==> config.mk <==
export PLATFORM = asap7
export DESIGN_NAME = load_store_unit_flat
export DESIGN_NICKNAME = d
export VERILOG_FILES = /design/src/rtl/load_store_unit_if.sv /design/src/rtl/load_store_unit.sv /design/src/flat_wrapper.sv
export SDC_FILE = /design/constraint.sdc
export NUM_CORES = 1
export LEC_CHECK = 0
export BUFFER_PORTS_ARGS = -buffer_cell BUFx2_ASAP7_75t_R
export CORE_MARGIN = 1
export CORE_UTILIZATION = 30
export CORNER = TC
export CTS_BUF_LIST = BUFx2_ASAP7_75t_R BUFx4_ASAP7_75t_R BUFx8_ASAP7_75t_R
export CTS_CLUSTER_SIZE = 12
export DETAILED_ROUTE_END_ITERATION = 6
export MAX_ROUTING_LAYER = M5
export PLACE_DENSITY = 0.54
export SLEW_MARGIN = 20
export SYNTH_ARGS = -nofsm -noshare
export SYNTH_HDL_FRONTEND = slang
export SYNTH_SLANG_ARGS = --single-unit
==> constraint.sdc <==
# times in ps, capacitances in fF
create_clock -name clk -period 390 [get_ports clk]
set_clock_uncertainty 5 [all_clocks]
set_input_delay 58.5 -clock clk [delete_from_list [all_inputs] [get_ports clk]]
set_output_delay 58.5 -clock clk [all_outputs]
set_load 0.5 [all_outputs]
==> src/rtl/load_store_unit_if.sv <==
// CPU request/response and data-memory bus of the load/store unit.
// master = CPU plus memory side, slave = load_store_unit.
interface load_store_unit_if #(
   parameter int mem_add_width = 32,
   parameter int mem_width     = 32
);
   logic                     req_valid;
   logic                     req_ready;
   logic                     req_write;
   logic [1:0]               req_size;
   logic                     req_signed;
   logic [31:0]              req_addr;
   logic [mem_width-1:0]     req_wdata;
   logic                     rsp_valid;
   logic [mem_width-1:0]     rsp_rdata;
   logic                     rsp_err;
   logic                     wr_en_mem;
   logic [mem_add_width-1:0] add_mem;
   logic [mem_width-1:0]     wrd_mem;
   logic [mem_width-1:0]     rdd_mem;

   modport master (
      output req_valid, req_write, req_size, req_signed, req_addr, req_wdata, rdd_mem,
      input  req_ready, rsp_valid, rsp_rdata, rsp_err, wr_en_mem, add_mem, wrd_mem
   );

   modport slave (
      input  req_valid, req_write, req_size, req_signed, req_addr, req_wdata, rdd_mem,
      output req_ready, rsp_valid, rsp_rdata, rsp_err, wr_en_mem, add_mem, wrd_mem
   );
endinterface

==> src/rtl/load_store_unit.sv <==
// Byte/half/word load-store unit with read-modify-write for sub-word stores.
// Response 2 cycles after accept (3 for sub-word stores, 1 for errors); req_ready only in IDLE, no response backpressure.
module load_store_unit #(
   parameter int mem_add_width = 32,
   parameter int mem_width     = 32
) (
   input  logic               clk,
   input  logic               rst,
   load_store_unit_if.slave   bus
);
   localparam logic [1:0] IDLE   = 2'd0;
   localparam logic [1:0] ACCESS = 2'd1;
   localparam logic [1:0] WRITE  = 2'd2;
   localparam logic [1:0] RESP   = 2'd3;

   logic [1:0]           state;
   logic                 l_write;
   logic                 l_signed;
   logic                 l_err;
   logic [1:0]           l_size;
   logic [31:0]          l_addr;
   logic [mem_width-1:0] l_wdata;
   logic [mem_width-1:0] merge_q;
   logic [mem_width-1:0] rdata_q;

   logic                 req_err;
   logic                 accept;
   logic                 sub_store;
   logic [31:0]          word_idx;
   logic [7:0]           byte_sel;
   logic [15:0]          half_sel;
   logic [mem_width-1:0] load_val;
   logic [mem_width-1:0] merge_val;

   assign req_err = (bus.req_size == 2'b11)
                  | ((bus.req_size == 2'b01) & bus.req_addr[0])
                  | ((bus.req_size == 2'b10) & (bus.req_addr[1:0] != 2'b00));
   assign accept    = bus.req_valid & (state == IDLE);
   assign sub_store = l_write & (l_size != 2'b10);
   assign word_idx  = {2'b00, l_addr[31:2]};

   assign byte_sel = 8'(bus.rdd_mem >> {l_addr[1:0], 3'b000});
   assign half_sel = l_addr[1] ? bus.rdd_mem[31:16] : bus.rdd_mem[15:0];

   always_comb begin
      load_val = bus.rdd_mem;
      case (l_size)
         2'b00:   load_val = l_signed ? {{24{byte_sel[7]}}, byte_sel} : {24'h0, byte_sel};
         2'b01:   load_val = l_signed ? {{16{half_sel[15]}}, half_sel} : {16'h0, half_sel};
         default: load_val = bus.rdd_mem;
      endcase
   end

   // Replace only the addressed lane(s) of the word captured in ACCESS.
   always_comb begin
      merge_val = merge_q;
      if (l_size == 2'b00)
         merge_val[{l_addr[1:0], 3'b000} +: 8] = l_wdata[7:0];
      else if (l_size == 2'b01)
         merge_val[{l_addr[1], 4'b0000} +: 16] = l_wdata[15:0];
   end

   assign bus.req_ready = (state == IDLE);
   assign bus.rsp_valid = (state == RESP);
   assign bus.rsp_rdata = (state == RESP) ? rdata_q : '0;
   assign bus.rsp_err   = (state == RESP) & l_err;
   assign bus.wr_en_mem = !rst & (((state == ACCESS) & l_write & !sub_store) | (state == WRITE));
   assign bus.wrd_mem   = !bus.wr_en_mem ? '0 : ((state == WRITE) ? merge_val : l_wdata);
   assign bus.add_mem   = ((state == ACCESS) | (state == WRITE)) ? mem_add_width'(word_idx) : '0;

   always_ff @(posedge clk) begin
      if (rst) begin
         state    <= IDLE;
         l_write  <= 1'b0;
         l_signed <= 1'b0;
         l_err    <= 1'b0;
         l_size   <= 2'b00;
         l_addr   <= 32'h0;
         l_wdata  <= '0;
         merge_q  <= '0;
         rdata_q  <= '0;
      end else begin
         case (state)
            IDLE: begin
               if (accept) begin
                  l_write  <= bus.req_write;
                  l_signed <= bus.req_signed;
                  l_size   <= bus.req_size;
                  l_addr   <= bus.req_addr;
                  l_wdata  <= bus.req_wdata;
                  l_err    <= req_err;
                  rdata_q  <= '0;
                  state    <= req_err ? RESP : ACCESS;
               end
            end
            ACCESS: begin
               if (!l_write) begin
                  rdata_q <= load_val;
                  state   <= RESP;
               end else if (sub_store) begin
                  merge_q <= bus.rdd_mem;
                  state   <= WRITE;
               end else begin
                  state   <= RESP;
               end
            end
            WRITE:   state <= RESP;
            default: state <= IDLE;
         endcase
      end
   end
endmodule

==> src/flat_wrapper.sv <==
// flat-port wrapper written by rule: the top's interface ports become plain ports
module load_store_unit_flat 
#(
   parameter int mem_add_width = 32,
   parameter int mem_width     = 32
)
  (clk, rst, bus_req_valid, bus_req_write, bus_req_size, bus_req_signed, bus_req_addr, bus_req_wdata, bus_rdd_mem, bus_req_ready, bus_rsp_valid, bus_rsp_rdata, bus_rsp_err, bus_wr_en_mem, bus_add_mem, bus_wrd_mem);
  load_store_unit_if #(.mem_add_width(mem_add_width), .mem_width(mem_width)) bus_i ();
  input  logic clk;
  input  logic rst;
  input wire logic [$bits(bus_i.req_valid)-1:0] bus_req_valid;
  input wire logic [$bits(bus_i.req_write)-1:0] bus_req_write;
  input wire logic [$bits(bus_i.req_size)-1:0] bus_req_size;
  input wire logic [$bits(bus_i.req_signed)-1:0] bus_req_signed;
  input wire logic [$bits(bus_i.req_addr)-1:0] bus_req_addr;
  input wire logic [$bits(bus_i.req_wdata)-1:0] bus_req_wdata;
  input wire logic [$bits(bus_i.rdd_mem)-1:0] bus_rdd_mem;
  output wire logic [$bits(bus_i.req_ready)-1:0] bus_req_ready;
  output wire logic [$bits(bus_i.rsp_valid)-1:0] bus_rsp_valid;
  output wire logic [$bits(bus_i.rsp_rdata)-1:0] bus_rsp_rdata;
  output wire logic [$bits(bus_i.rsp_err)-1:0] bus_rsp_err;
  output wire logic [$bits(bus_i.wr_en_mem)-1:0] bus_wr_en_mem;
  output wire logic [$bits(bus_i.add_mem)-1:0] bus_add_mem;
  output wire logic [$bits(bus_i.wrd_mem)-1:0] bus_wrd_mem;
  assign bus_i.req_valid = bus_req_valid;
  assign bus_i.req_write = bus_req_write;
  assign bus_i.req_size = bus_req_size;
  assign bus_i.req_signed = bus_req_signed;
  assign bus_i.req_addr = bus_req_addr;
  assign bus_i.req_wdata = bus_req_wdata;
  assign bus_i.rdd_mem = bus_rdd_mem;
  assign bus_req_ready = bus_i.req_ready;
  assign bus_rsp_valid = bus_i.rsp_valid;
  assign bus_rsp_rdata = bus_i.rsp_rdata;
  assign bus_rsp_err = bus_i.rsp_err;
  assign bus_wr_en_mem = bus_i.wr_en_mem;
  assign bus_add_mem = bus_i.add_mem;
  assign bus_wrd_mem = bus_i.wrd_mem;
  load_store_unit #(.mem_add_width(mem_add_width), .mem_width(mem_width)) u_core (.clk(clk), .rst(rst), .bus(bus_i));
endmodule
==> results of run 1 <==
[through the flow]
stage	utilization	instance area, um2	total power (W)
floorplan	-	105.9	0.0007430
global placement	0.3492	121.9	0.0008119
detailed placement	0.3492	121.9	0.0008116
CTS	0.3673	128.2	0.001162
global route	0.3763	131.4	0.001201
finish	0.3763	131.4	0.001170
[layer usage]
metal | wire (um) | vias up
M1 | - | 3330
M7 | 0 | -
M4 | 285 | 153
M2 | 1264 | 4880
M5 | 130 | 0
M6 | 0 | 0
M3 | 1551 | 585
[synth_stat cells, types with 2 or more instances]
library cell    n  share of area
AO22x1          9          0.011
OAI21x1         2         0.0022
OR2x2           9         0.0074
AND3x1          7         0.0058
AOI211x1       30          0.050
AO32x1         10          0.011
OA22x2         14          0.019
AOI21x1         7         0.0077
OR3x1          16          0.013
BUFx6f          2         0.0028
BUFx4f          2         0.0022
AND2x2         19          0.016
AOI22x1         7         0.0096
OA21x2         28          0.027
NAND2x1       119          0.098
DFFHQNx1      135           0.37
OA211x2       140           0.15
BUFx2          58          0.040
AOI221x1        9          0.017
OR4x1           8         0.0077
AND4x1          2         0.0019
AO221x1         9          0.012
NOR2x1         57          0.047
AO21x1         36          0.030
INVx1          43          0.018
BUFx3          17          0.014
[layout make-up]
class	count	area, um2	area share
well taps	138	4.024	0.03063
flip-flops and latches	135	39.38	0.2998
clock buffers	21	3.397	0.02586
inverters	45	2.100	0.01598
multi-input cells	541	58.61	0.4462
clock inverters	11	0.9040	0.006881
repair buffers	279	22.86	0.1740
tie cells	2	0.08748	0.0006659
[flip-flops by register name, summed over array words and instances (netlist names)]
register	cells
u_core.l_size	2
u_core.state	2
u_core.l_signed	1
u_core.merge_q	32
u_core.l_write	1
u_core.l_wdata	32
u_core.l_addr	32
u_core.l_err	1
u_core.rdata_q	32
[worst reg2reg max path: stages (launching register included)]
cell and delay (ps):
DFFHQNx1 64, BUFx3 37, NAND2x1 31, INVx2 12
NAND2x1 67, BUFx6f 55, NAND2x1 19, OA211x2 36
[repair_timing]
| item | in CTS | in global routing |
|---|---|---|
| setup endpoints to repair | 32 | 71 |
| cloned | 5 | 0 |
| hold endpoints to repair | 0 | 29 |
| resized for setup | 16 | 40 |
| pin swaps | 6 | 7 |
| setup buffers | 11 | 3 |
| hold buffers | 0 | 29 |
[power by group through the flow]
stage	Sequential [W]	Clock (W)	Combinational (W)
2_1_floorplan	0.000501	0	0.000242
3_5_place_dp	0.000507	0	0.000304
6_report	0.000493	0.000348	0.000329
4_1_cts	0.000493	0.000351	0.000318
5_1_grt	0.000495	0.000363	0.000344
3_3_place_gp	0.000508	0	0.000304
[cells by family after synthesis]
logic type,Yosys count,synth area share
other cells,1,0.0004131
compound gates,301,0.3512
buf+inv,124,0.07807
flops,135,0.3717
simple gates,238,0.1985
[worst min path at each step]
stage               slack (ps)                       startpoint                               to
detailed placement          63  u_core.rdata_q[11]$_SDFFE_PP0P_  u_core.rdata_q[11]$_SDFFE_PP0P_
CTS                        0.6                  bus_req_addr[9]    u_core.l_addr[9]$_SDFFE_PP0P_
finish                       5                bus_req_wdata[28]  u_core.l_wdata[28]$_SDFFE_PP0P_
global route             0.008                 bus_req_addr[20]   u_core.l_addr[20]$_SDFFE_PP0P_
floorplan                   61  u_core.rdata_q[15]$_SDFFE_PP0P_  u_core.rdata_q[15]$_SDFFE_PP0P_
global placement            62  u_core.rdata_q[12]$_SDFFE_PP0P_  u_core.rdata_q[12]$_SDFFE_PP0P_
==> metrics.md, run 1 <==
| Metric | Value |
|---|---|
| Fin. Hold Viols | `0` |
| Critical path type | `flip-flop to output pin` |
| Worst hold path class | `input pin to flip-flop` |
| Critical path depth | `6` |
| Root Driver | `BUFx4` |
| CTS H-tree depth | `4` |
| CP Capture Type | `output pin` |
| First-pass GRT wire length | `about 4.7 mm` |
| Buffers added on ports | `200` |
| Fmax | `2.560 GHz` |
| Core Rows | `69` |
| Fin cells | `1,172` |
| WL final | `3.231 mm` |
| Combinational fraction of design power | `0.281` |
| Final Slew Violations | `0` |
| CTS clk-pin slew, worst paths | `18 ps` |
| Pre-CTS setup slack | `45.16 ps` |
| Worst setup SP type | `flip-flop` |
| Critical Path AT | `about 330 ps` |
| Sequential Power Share | `0.421` |
| RSZ-0062 raised after global routing | `yes` |
| Maximum VDD drop | `about 0.0026 V` |
| Final period util | `1.002` |
| Lkg Pwr | `120.4 nW` |
| Post-route ant nets | `0` |
| Critical path's top delay family | `compound AO/OA/AOI/OAI gates` |
| CTS Buf Count | `17` |
| Worst-Margin Slew | `157.0 ps` |
| Status | `complete, but fails checks` |
| Psw | `around 0.00037 W` |
| # fillers | `1,731` |
| Area grow syn2layout | `24.05%` |
| Detail Placement HPWL | `2.367 mm` |
| Setup TNS | `-0.5990 ps` |
| # Max-Cap Violations | `0` |
| GP Congestion | `approximately 0.64` |
| Worst r2r dst | `u_core.l_addr[2]$_SDFFE_PP0P_` |
| Sequential element share of the synthesized area | `0.3717` |
| Crit-path cells | `BUFx3, OA211x2, OR2x2, OA211x2, AOI211x1, BUFx3` |
| M2 Usage GRT | `0.2020` |
| M4 Usage GRT | `0.02878` |
| Min-Delay Path Depth | `2` |
| Synthesized area | `105.9 um2` |
| Global Route Usage Sum | `0.1154` |
| Share of layout cells above drive strength 1 | `0.5193` |
| TritonCTS Sinks | `135` |
| Slowest library cell on the worst path | `DFFHQNx2` |
| Flop2flop setup slack | `between 50 and 60 ps` |
| Final nets | `1,124` |
| Initial Util | `0.3033` |
| CP endpoint | `bus_wrd_mem[17]` |
| GR Util M3 | `0.1725` |
| Buf/Inv on CP | `2` |
| Number of global-route vias before repair | `7,947` |
| Path depth of the worst reg2reg path | `7` |
| Synthesized area per cell | `0.1325 um2` |
| Post-synth ARST share | `0` |
| Failing checks | `negative setup slack` |
| Vias/cell | `7.635` |
| Final min period | `slightly below 400 ps` |
| Router iterations before antenna repair | `4` |
| Critical path's largest stage delay | `between 60 and 70 ps` |
| DRC | `0` |
| N_diodes | `0` |
| Hold WS | `4.931 ps` |
| Die X | `between 20 and 25 um` |
| CTS tree | `done` |
| GRT Residual Overflow | `0` |
| Die area | `432.1 um2` |
| Ports | `203` |
| Int Power | `0.0008004 W` |
| CP max FO | `5` |
| Clock share of power | `0.297` |
| Required @ worst endpoint | `327 ps` |
| Global route hottest layer | `M2` |
| Core area | `around 350 um2` |
| Most common cell after layout, fill and taps aside | `BUFx2` |
| Number of distinct library cells after synthesis | `30` |
| CTS max path bufs | `2` |
| Sw Ratio | `0.3161` |
| Placed cells | `1,092` |
| Post-synth top flop | `DFFHQNx1` |
| DR iter-0 viols | `250` |
| Gate Count Post-Synth | `799` |
| Yosys reg bits | `135` |
| Drt wl/cell | `2.757 um` |
| Die Y | `20.79 um` |
| Clk Latency, worst-skew pair | `81 ps` |
| Final setup viols | `1` |
| PwrDens | `8910 mW/mm2` |
| PnR worst setup slack | `-0.5990 ps` |
| Synth warnings | `1` |
| Reg-to-reg startpoint | `u_core.state[1]$_SDFFE_PP0P_` |
| Rel. slew slack | `0.5094` |
| CP Launch Point | `u_core.l_size[1]$_SDFFE_PP0P_` |
| Most frequent cells in the layout | `200 x BUFx2, 141 x OA211x2, 134 x DFFHQNx1, 117 x NAND2x1, 59 x BUFx3` |
| Vias | `between 8,000 and 9,000` |
| Pin count of the biggest net entering global routing | `60` |
Power figures use the tool's default switching activity.
==> run 2, diff against run 1 <==
TNS_END_PERCENT = 1   (was default)
==> run 2 against run 1 <==
  * Highest routed layer unchanged
  * Final cell count fell by 0.26%
  * Count of clock-buffer cells in the layout did not move
  * First-iteration DRC count fell by 6.4%
  * Register-to-register slack improved by 4 ps
  * Global-route usage did not move
  * The flow still finishes with violations (negative setup slack)
  * Critical endpoint is now bus_wrd_mem[30]
  * Hold slack got worse by 0.34 ps
  * Largest cell class unchanged
  * Die area did not move
  * Sequential share of layout area rose by 0.16 points
==> metrics.md, run 2 (synthesis results as in run 1) <==
| Metric | Value |
|---|---|
| Critical Path AT | `327 ps (about the same)` |
| PnR worst setup slack | `-0.7166 ps (-0.1176 ps)` |
| CTS clk-pin slew, worst paths | `18 ps (about the same)` |
| Worst hold path class | `input pin to flip-flop` |
| GRT Residual Overflow | `0 (unchanged)` |
| CTS H-tree depth | `4 (unchanged)` |
| Failing checks | `negative setup slack` |
| Worst r2r dst | `u_core.l_addr[2]$_SDFFE_PP0P_` |
| Fin cells | `1,169 (-0.26%)` |
| CTS tree | `done` |
| Post-route ant nets | `0 (unchanged)` |
| Critical path type | `flip-flop to output pin` |
| Worst setup SP type | `flip-flop` |
| First-pass GRT wire length | `4.672 mm (about the same)` |
| Area grow syn2layout | `23.41%` |
| PwrDens | `8919 mW/mm2 (about the same)` |
| Final min period | `390.7 ps (+0.1176 ps)` |
| Router iterations before antenna repair | `4 (unchanged)` |
| Reg-to-reg startpoint | `u_core.state[1]$_SDFFE_PP0P_` |
| Core Rows | `69 (unchanged)` |
| Setup TNS | `-0.7166 ps (-0.1176 ps)` |
| Final Slew Violations | `0 (unchanged)` |
| Min-Delay Endpoint | `u_core.l_wdata[28]$_SDFFE_PP0P_` |
| TritonCTS Sinks | `135 (unchanged)` |
| CP Capture Type | `output pin` |
| Share of layout cells above drive strength 1 | `0.5170 (-0.002369)` |
| Die X | `20.79 um (unchanged)` |
| CTS max path bufs | `2 (unchanged)` |
| Maximum VDD drop | `0.002594 V (-0.27%)` |
| Worst-Margin Slew | `156.5 ps (-0.4895 ps)` |
| Most frequent cells in the layout | `215 x BUFx2, 141 x OA211x2, 134 x DFFHQNx1, 117 x NAND2x1, 57 x NOR2x1` |
| Buffers added on ports | `200 (unchanged)` |
| N_diodes | `0 (unchanged)` |
| Lkg Pwr | `118.6 nW (-1.5%)` |
| CTS Buf Count | `17 (unchanged)` |
| Initial Util | `0.3033 (unchanged)` |
| Final setup viols | `1 (unchanged)` |
| Die area | `432.1 um2 (unchanged)` |
| Drt wl/cell | `2.766 um (+0.32%)` |
| Status | `complete, but fails checks` |
| Fmax | `2.559 GHz (about the same)` |
| Die Y | `20.79 um (unchanged)` |
| Clk Latency, worst-skew pair | `81 ps (about the same)` |
| RSZ-0062 raised after global routing | `yes` |
| # fillers | `1,735 (+0.23%)` |
| WL final | `3.233 mm (about the same)` |
| Global Route Usage Sum | `0.1154 (unchanged)` |
| Hold Crit Start | `bus_req_wdata[28]` |
| DR iter-0 viols | `234 (-6.4%)` |
| # Max-Cap Violations | `0 (unchanged)` |
| Pin count of the biggest net entering global routing | `60 (unchanged)` |
| Final nets | `1,121 (-0.27%)` |
| Final period util | `1.002 (about the same)` |
| Fin. Hold Viols | `0 (unchanged)` |
| GP Congestion | `0.6361 (unchanged)` |
| Path depth of the worst reg2reg path | `7 (unchanged)` |
| Vias/cell | `7.623 (-0.16%)` |
| Min-Delay Path Depth | `2 (unchanged)` |
| Most common cell after layout, fill and taps aside | `BUFx2` |
| Detail Placement HPWL | `2.367 mm (unchanged)` |
| CP max FO | `25 (+20)` |
| Root Driver | `BUFx4` |
| Placed cells | `1,092 (unchanged)` |
| Rel. slew slack | `0.5109 (+0.001529)` |
| Flop2flop setup slack | `63 ps (+4 ps)` |
| Number of global-route vias before repair | `7,931 (-0.20%)` |
| Required @ worst endpoint | `327 ps (about the same)` |
| DRC | `0 (unchanged)` |
| Core area | `349.1 um2 (unchanged)` |
| Ports | `203 (unchanged)` |
| Vias | `8,911 (-0.41%)` |
-- run 2: per-layer routing --
layer | share of wire | track usage | routed length [um]
M7 | 0 | - | 0
M6 | 0 | - | 0
M5 | 0.041 | 0.02972 | 131
M4 | 0.084 | 0.02878 | 273
M3 | 0.48 | 0.1723 | 1544
M2 | 0.40 | 0.2023 | 1284
-- run 2: worst max-delay path, stage by stage (launching register included) --
cell      delay, ps
DFFHQNx1         61
INVx1            20
AND2x2           31
BUFx6f           28
OA211x2          46
OA21x2           19
AOI211x1         15
BUFx2            22
-- run 2: cell type report --
cell class                 count  area (um2)  share of cell area
clock buffer                  21       3.397             0.02600
clock inverter                11      0.9040            0.006917
inverter                      45       2.070             0.01584
multi-input combinational    541       58.61              0.4485
sequential                   135       39.38              0.3013
tap                          138       4.024             0.03079
tie                            2     0.08748           0.0006694
timing repair buffer         276       22.21              0.1699
-- run 2: stage by stage --
step           area, um2    util  total power (W)  hold slack (ps)  setup WS, ps
3_3_place_gp       121.9  0.3492        0.0008119            62.42         48.00
6_report           130.7  0.3743         0.001166            4.590       -0.7166
4_1_cts            128.1  0.3670         0.001162           0.5561        -1.851
3_5_place_dp       121.9  0.3492        0.0008116            62.52         45.16
2_1_floorplan      105.9       -        0.0007430            60.55         83.04
5_1_grt            130.7  0.3743         0.001197         0.008125        -15.53
-- run 2: worst max path at each step --
stage                                  start              end  slack, ps
2_1_floorplan   u_core.state[1]$_SDFFE_PP0P_   bus_wrd_mem[6]         83
3_3_place_gp   u_core.l_size[1]$_SDFFE_PP0P_  bus_wrd_mem[31]         48
3_5_place_dp   u_core.l_size[1]$_SDFFE_PP0P_  bus_wrd_mem[31]         45
4_1_cts         u_core.state[0]$_SDFFE_PP0P_  bus_wrd_mem[30]         -2
5_1_grt         u_core.state[0]$_SDFFE_PP0P_   bus_wrd_mem[0]        -16
6_report        u_core.state[1]$_SDFFE_PP0P_  bus_wrd_mem[30]       -0.7
-- run 2: timing repair --
action	CTS	global route
endpoints found under the hold margin	0	29
gates cloned	5	0
gates resized for setup	16	22
setup buffers	10	1
hold buffers	0	29
pin swaps	2	3
setup endpoints to repair	32	56
-- run 2: power breakdown --
part	internal, W	switching [W]
clock network	0.000177	0.000170
logic	0.000157	0.000168
registers	0.000463	0.0000298
total	0.000797	0.000369
==> run 3, diff against run 2 <==
clock period = 460 ps   (was 390 ps; I/O delays follow)
==> run 3 against run 2 <==
  * The flow now finishes without violations
  * Combinational power decreased by 22%
  * Hold slack gained 8.5 ps
  * Highest routed layer unchanged
  * Largest cell class unchanged
  * Setup slack better by 17 ps
==> metrics.md, run 3 (synthesis results as in run 1) <==
| Metric | Value |
|---|---|
| Final nets | `1,057 (-5.7%)` |
| RSZ-0062 raised after global routing | `no` |
| Most frequent cells in the layout | `200 x BUFx2, 140 x OA211x2, 134 x DFFHQNx1, 119 x NAND2x1, 57 x NOR2x1` |
| Core area | `349.1 um2 (unchanged)` |
| Status | `complete, no violations` |
| Sw Ratio | `0.3230 (+0.006734)` |
| Crit-path cells | `INVx1, OR3x1, AND2x2, AO221x1, AOI221x1, BUFx2` |
| CTS max path bufs | `2 (unchanged)` |
| TritonCTS Sinks | `135 (unchanged)` |
| CTS tree | `done` |
| Critical path type | `flip-flop to output pin` |
| Core Rows | `69 (unchanged)` |
| Clock share of power | `0.304 (+0.006)` |
| Fmax | `around 2.3 GHz` |
| Root Driver | `BUFx4` |
| Placement Cell Area | `120.1 um2 (-1.5%)` |
| CP Launch Point | `u_core.l_size[1]$_SDFFE_PP0P_` |
| Hold Crit Start | `bus_req_addr[4]` |
| DRC | `0 (unchanged)` |
| Buffers added on ports | `200 (unchanged)` |
| Combinational fraction of design power | `0.262 (-0.017)` |
| Pre-CTS setup slack | `83.75 ps (+38.59 ps)` |
| Maximum VDD drop | `0.002088 V (-20%)` |
| Critical path's top delay family | `simple AND/OR/NAND/NOR gates` |
| Final period util | `0.9637` |
| Register area | `39.38 um2 (unchanged)` |
| Rel. slew slack | `0.3911 (-0.1199)` |
| Core Util, Final | `0.3569 (-0.01746)` |
| Router iterations before antenna repair | `4 (unchanged)` |
| Ports | `203 (unchanged)` |
| PnR worst setup slack | `16.72 ps (+17.44 ps)` |
| Worst-Margin Slew | `194.8 ps (+38.35 ps)` |
| Fin area | `124.6 um2 (-4.7%)` |
| CTS clk-pin slew, worst paths | `20 ps (+2 ps)` |
| # fillers | `1,721 (-0.81%)` |
| Sequential Power Share | `0.434 (+0.011)` |
| Buf/Inv on CP | `2 (-1)` |
| Final Slew Violations | `0 (unchanged)` |
| Clk Latency, worst-skew pair | `80 ps (about the same)` |
| Lkg Pwr | `108.9 nW (-8.2%)` |
| Area grow syn2layout | `17.65%` |
| Detail Placement HPWL | `2.316 mm (-2.1%)` |
| Die area | `432.1 um2 (unchanged)` |
| Final min period | `443.3 ps` |
| Vias/cell | `7.693 (+0.92%)` |
| Final setup viols | `0 (-1)` |
| Initial Util | `0.3033 (unchanged)` |
| Critical path's largest stage delay | `78 ps (+17 ps)` |
| Share of layout cells above drive strength 1 | `0.4778 (-0.03921)` |
| Global Route Usage Sum | `0.1122 (-0.003228)` |
| GP Congestion | `0.6183 (-2.8%)` |
| DR iter-0 viols | `201 (-14%)` |
| # Max-Cap Violations | `0 (unchanged)` |
| Vias | `8,501 (-4.6%)` |
| Drt wl/cell | `2.836 um (+2.6%)` |
| Die X | `20.79 um (unchanged)` |
| CTS Buf Count | `17 (unchanged)` |
| Most common cell after layout, fill and taps aside | `BUFx2` |
| Power, Total | `0.0009634 W (-17%)` |
| N_diodes | `0 (unchanged)` |
| Area of the multi-input gates | `58.29 um2 (-0.55%)` |
| Post-route ant nets | `0 (unchanged)` |
| Hold WS | `13.13 ps (+8.542 ps)` |
| Worst hold path class | `input pin to flip-flop` |
| CP Capture Type | `output pin` |
| Slowest library cell on the worst path | `DFFHQNx1` |
| CP max FO | `8 (-68%)` |
| Int Power | `0.0006521 W (-18%)` |
| First-pass GRT wire length | `4.553 mm (-2.5%)` |
| Required @ worst endpoint | `386 ps (+59 ps)` |
| CTS H-tree depth | `4 (unchanged)` |
| GRT Residual Overflow | `0 (unchanged)` |
| Post-CTS setup buffer count | `0 (-10)` |
| Critical Path AT | `369 ps (+42 ps)` |
| WL final | `3.134 mm (-3.1%)` |
| Die Y | `20.79 um (unchanged)` |
| Reg-to-reg startpoint | `u_core.state[1]$_SDFFE_PP0P_` |
| Fin. Hold Viols | `0 (unchanged)` |
| Worst setup SP type | `flip-flop` |
| Pin count of the biggest net entering global routing | `119 (+98%)` |
| Number of global-route vias before repair | `7,668 (-3.3%)` |
| Psw | `0.0003112 W (-16%)` |
| PwrDens | `7733 mW/mm2 (-13%)` |
==> run 3: cell count changes in the layout (fill, tap and decap cells not counted), moves of 2 or more <==
cell	previous run	this run
INVx1	40	42
OR3x1	14	16
INVx5	2	4
OR3x2	2	0
INVx6	0	2
NAND2x2	2	0
BUFx4	3	1
BUFx3	42	9
NAND2x1	117	119
BUFx2	215	200
BUFx6f	17	3
==> run 3: worst register-to-register path, stage delays in order (launching register included) <==
cell and delay, ps:
DFFHQNx1 60, BUFx3 35, NAND2x1 31, INVx2 33
NAND2x1 51, BUFx24 50, OA211x2 106
==> run 3: path summary, 6_finish.rpt <==
path	slack, ps	cells past startpoint	to
min	13	2	u_core.l_addr[4]$_SDFFE_PP0P_
max	17	6	bus_wrd_mem[31]
min reg2reg	63	2	u_core.rdata_q[14]$_SDFFE_PP0P_
max reg2reg	76	6	u_core.l_wdata[22]$_SDFFE_PP0P_
==> run 3: what timing repair did <==
| action | 4_1_cts | 5_1_grt |
|---|---|---|
| hold buffers | 0 | 0 |
| gates cloned | 0 | 0 |
| endpoints found under the hold margin | 0 | 0 |
| setup endpoints to repair | 21 | 24 |
| resized for setup | 2 | 4 |
==> run 3: final cells by class <==
| class | count | share of cell area |
|---|---|---|
| inverters | 45 | 0.01638 |
| tie cells | 2 | 0.0007022 |
| flip-flops and latches | 135 | 0.3161 |
| well taps | 138 | 0.03230 |
| clock inverters | 14 | 0.009947 |
| multi-input cells | 539 | 0.4679 |
| clock buffers | 18 | 0.02469 |
| repair buffers | 214 | 0.1320 |
==> run 3: metal layers <==
metal  vias up  wire (um)  global-route usage  part of all wire
M3         554       1472              0.1622              0.47
M2        4604       1231              0.1981              0.39
M4         152        266             0.02878             0.085
M6           0          0                   -                 0
M7           -          0                   -                 0
M1        3191          -                   -                 -
M5           0        163             0.03348             0.052
==> run 3: power groups by stage <==
stage	combinational (W)	sequential, W	clock, W
floorplan	0.000205	0.000425	0
global route	0.000265	0.000420	0.000308
detailed placement	0.000249	0.000431	0
global placement	0.000249	0.000432	0
finish	0.000252	0.000418	0.000293
CTS	0.000251	0.000419	0.000297
==> run 3: stage by stage <==
| step | setup TNS [ps] | std cells |
|---|---|---|
| floorplan | 0 | 800 |
| global placement | 0 | 1073 |
| detailed placement | 0 | 1073 |
| CTS | -2.106 | 1105 |
| global route | 0 | 1105 |
| finish | 0 | 1105 |
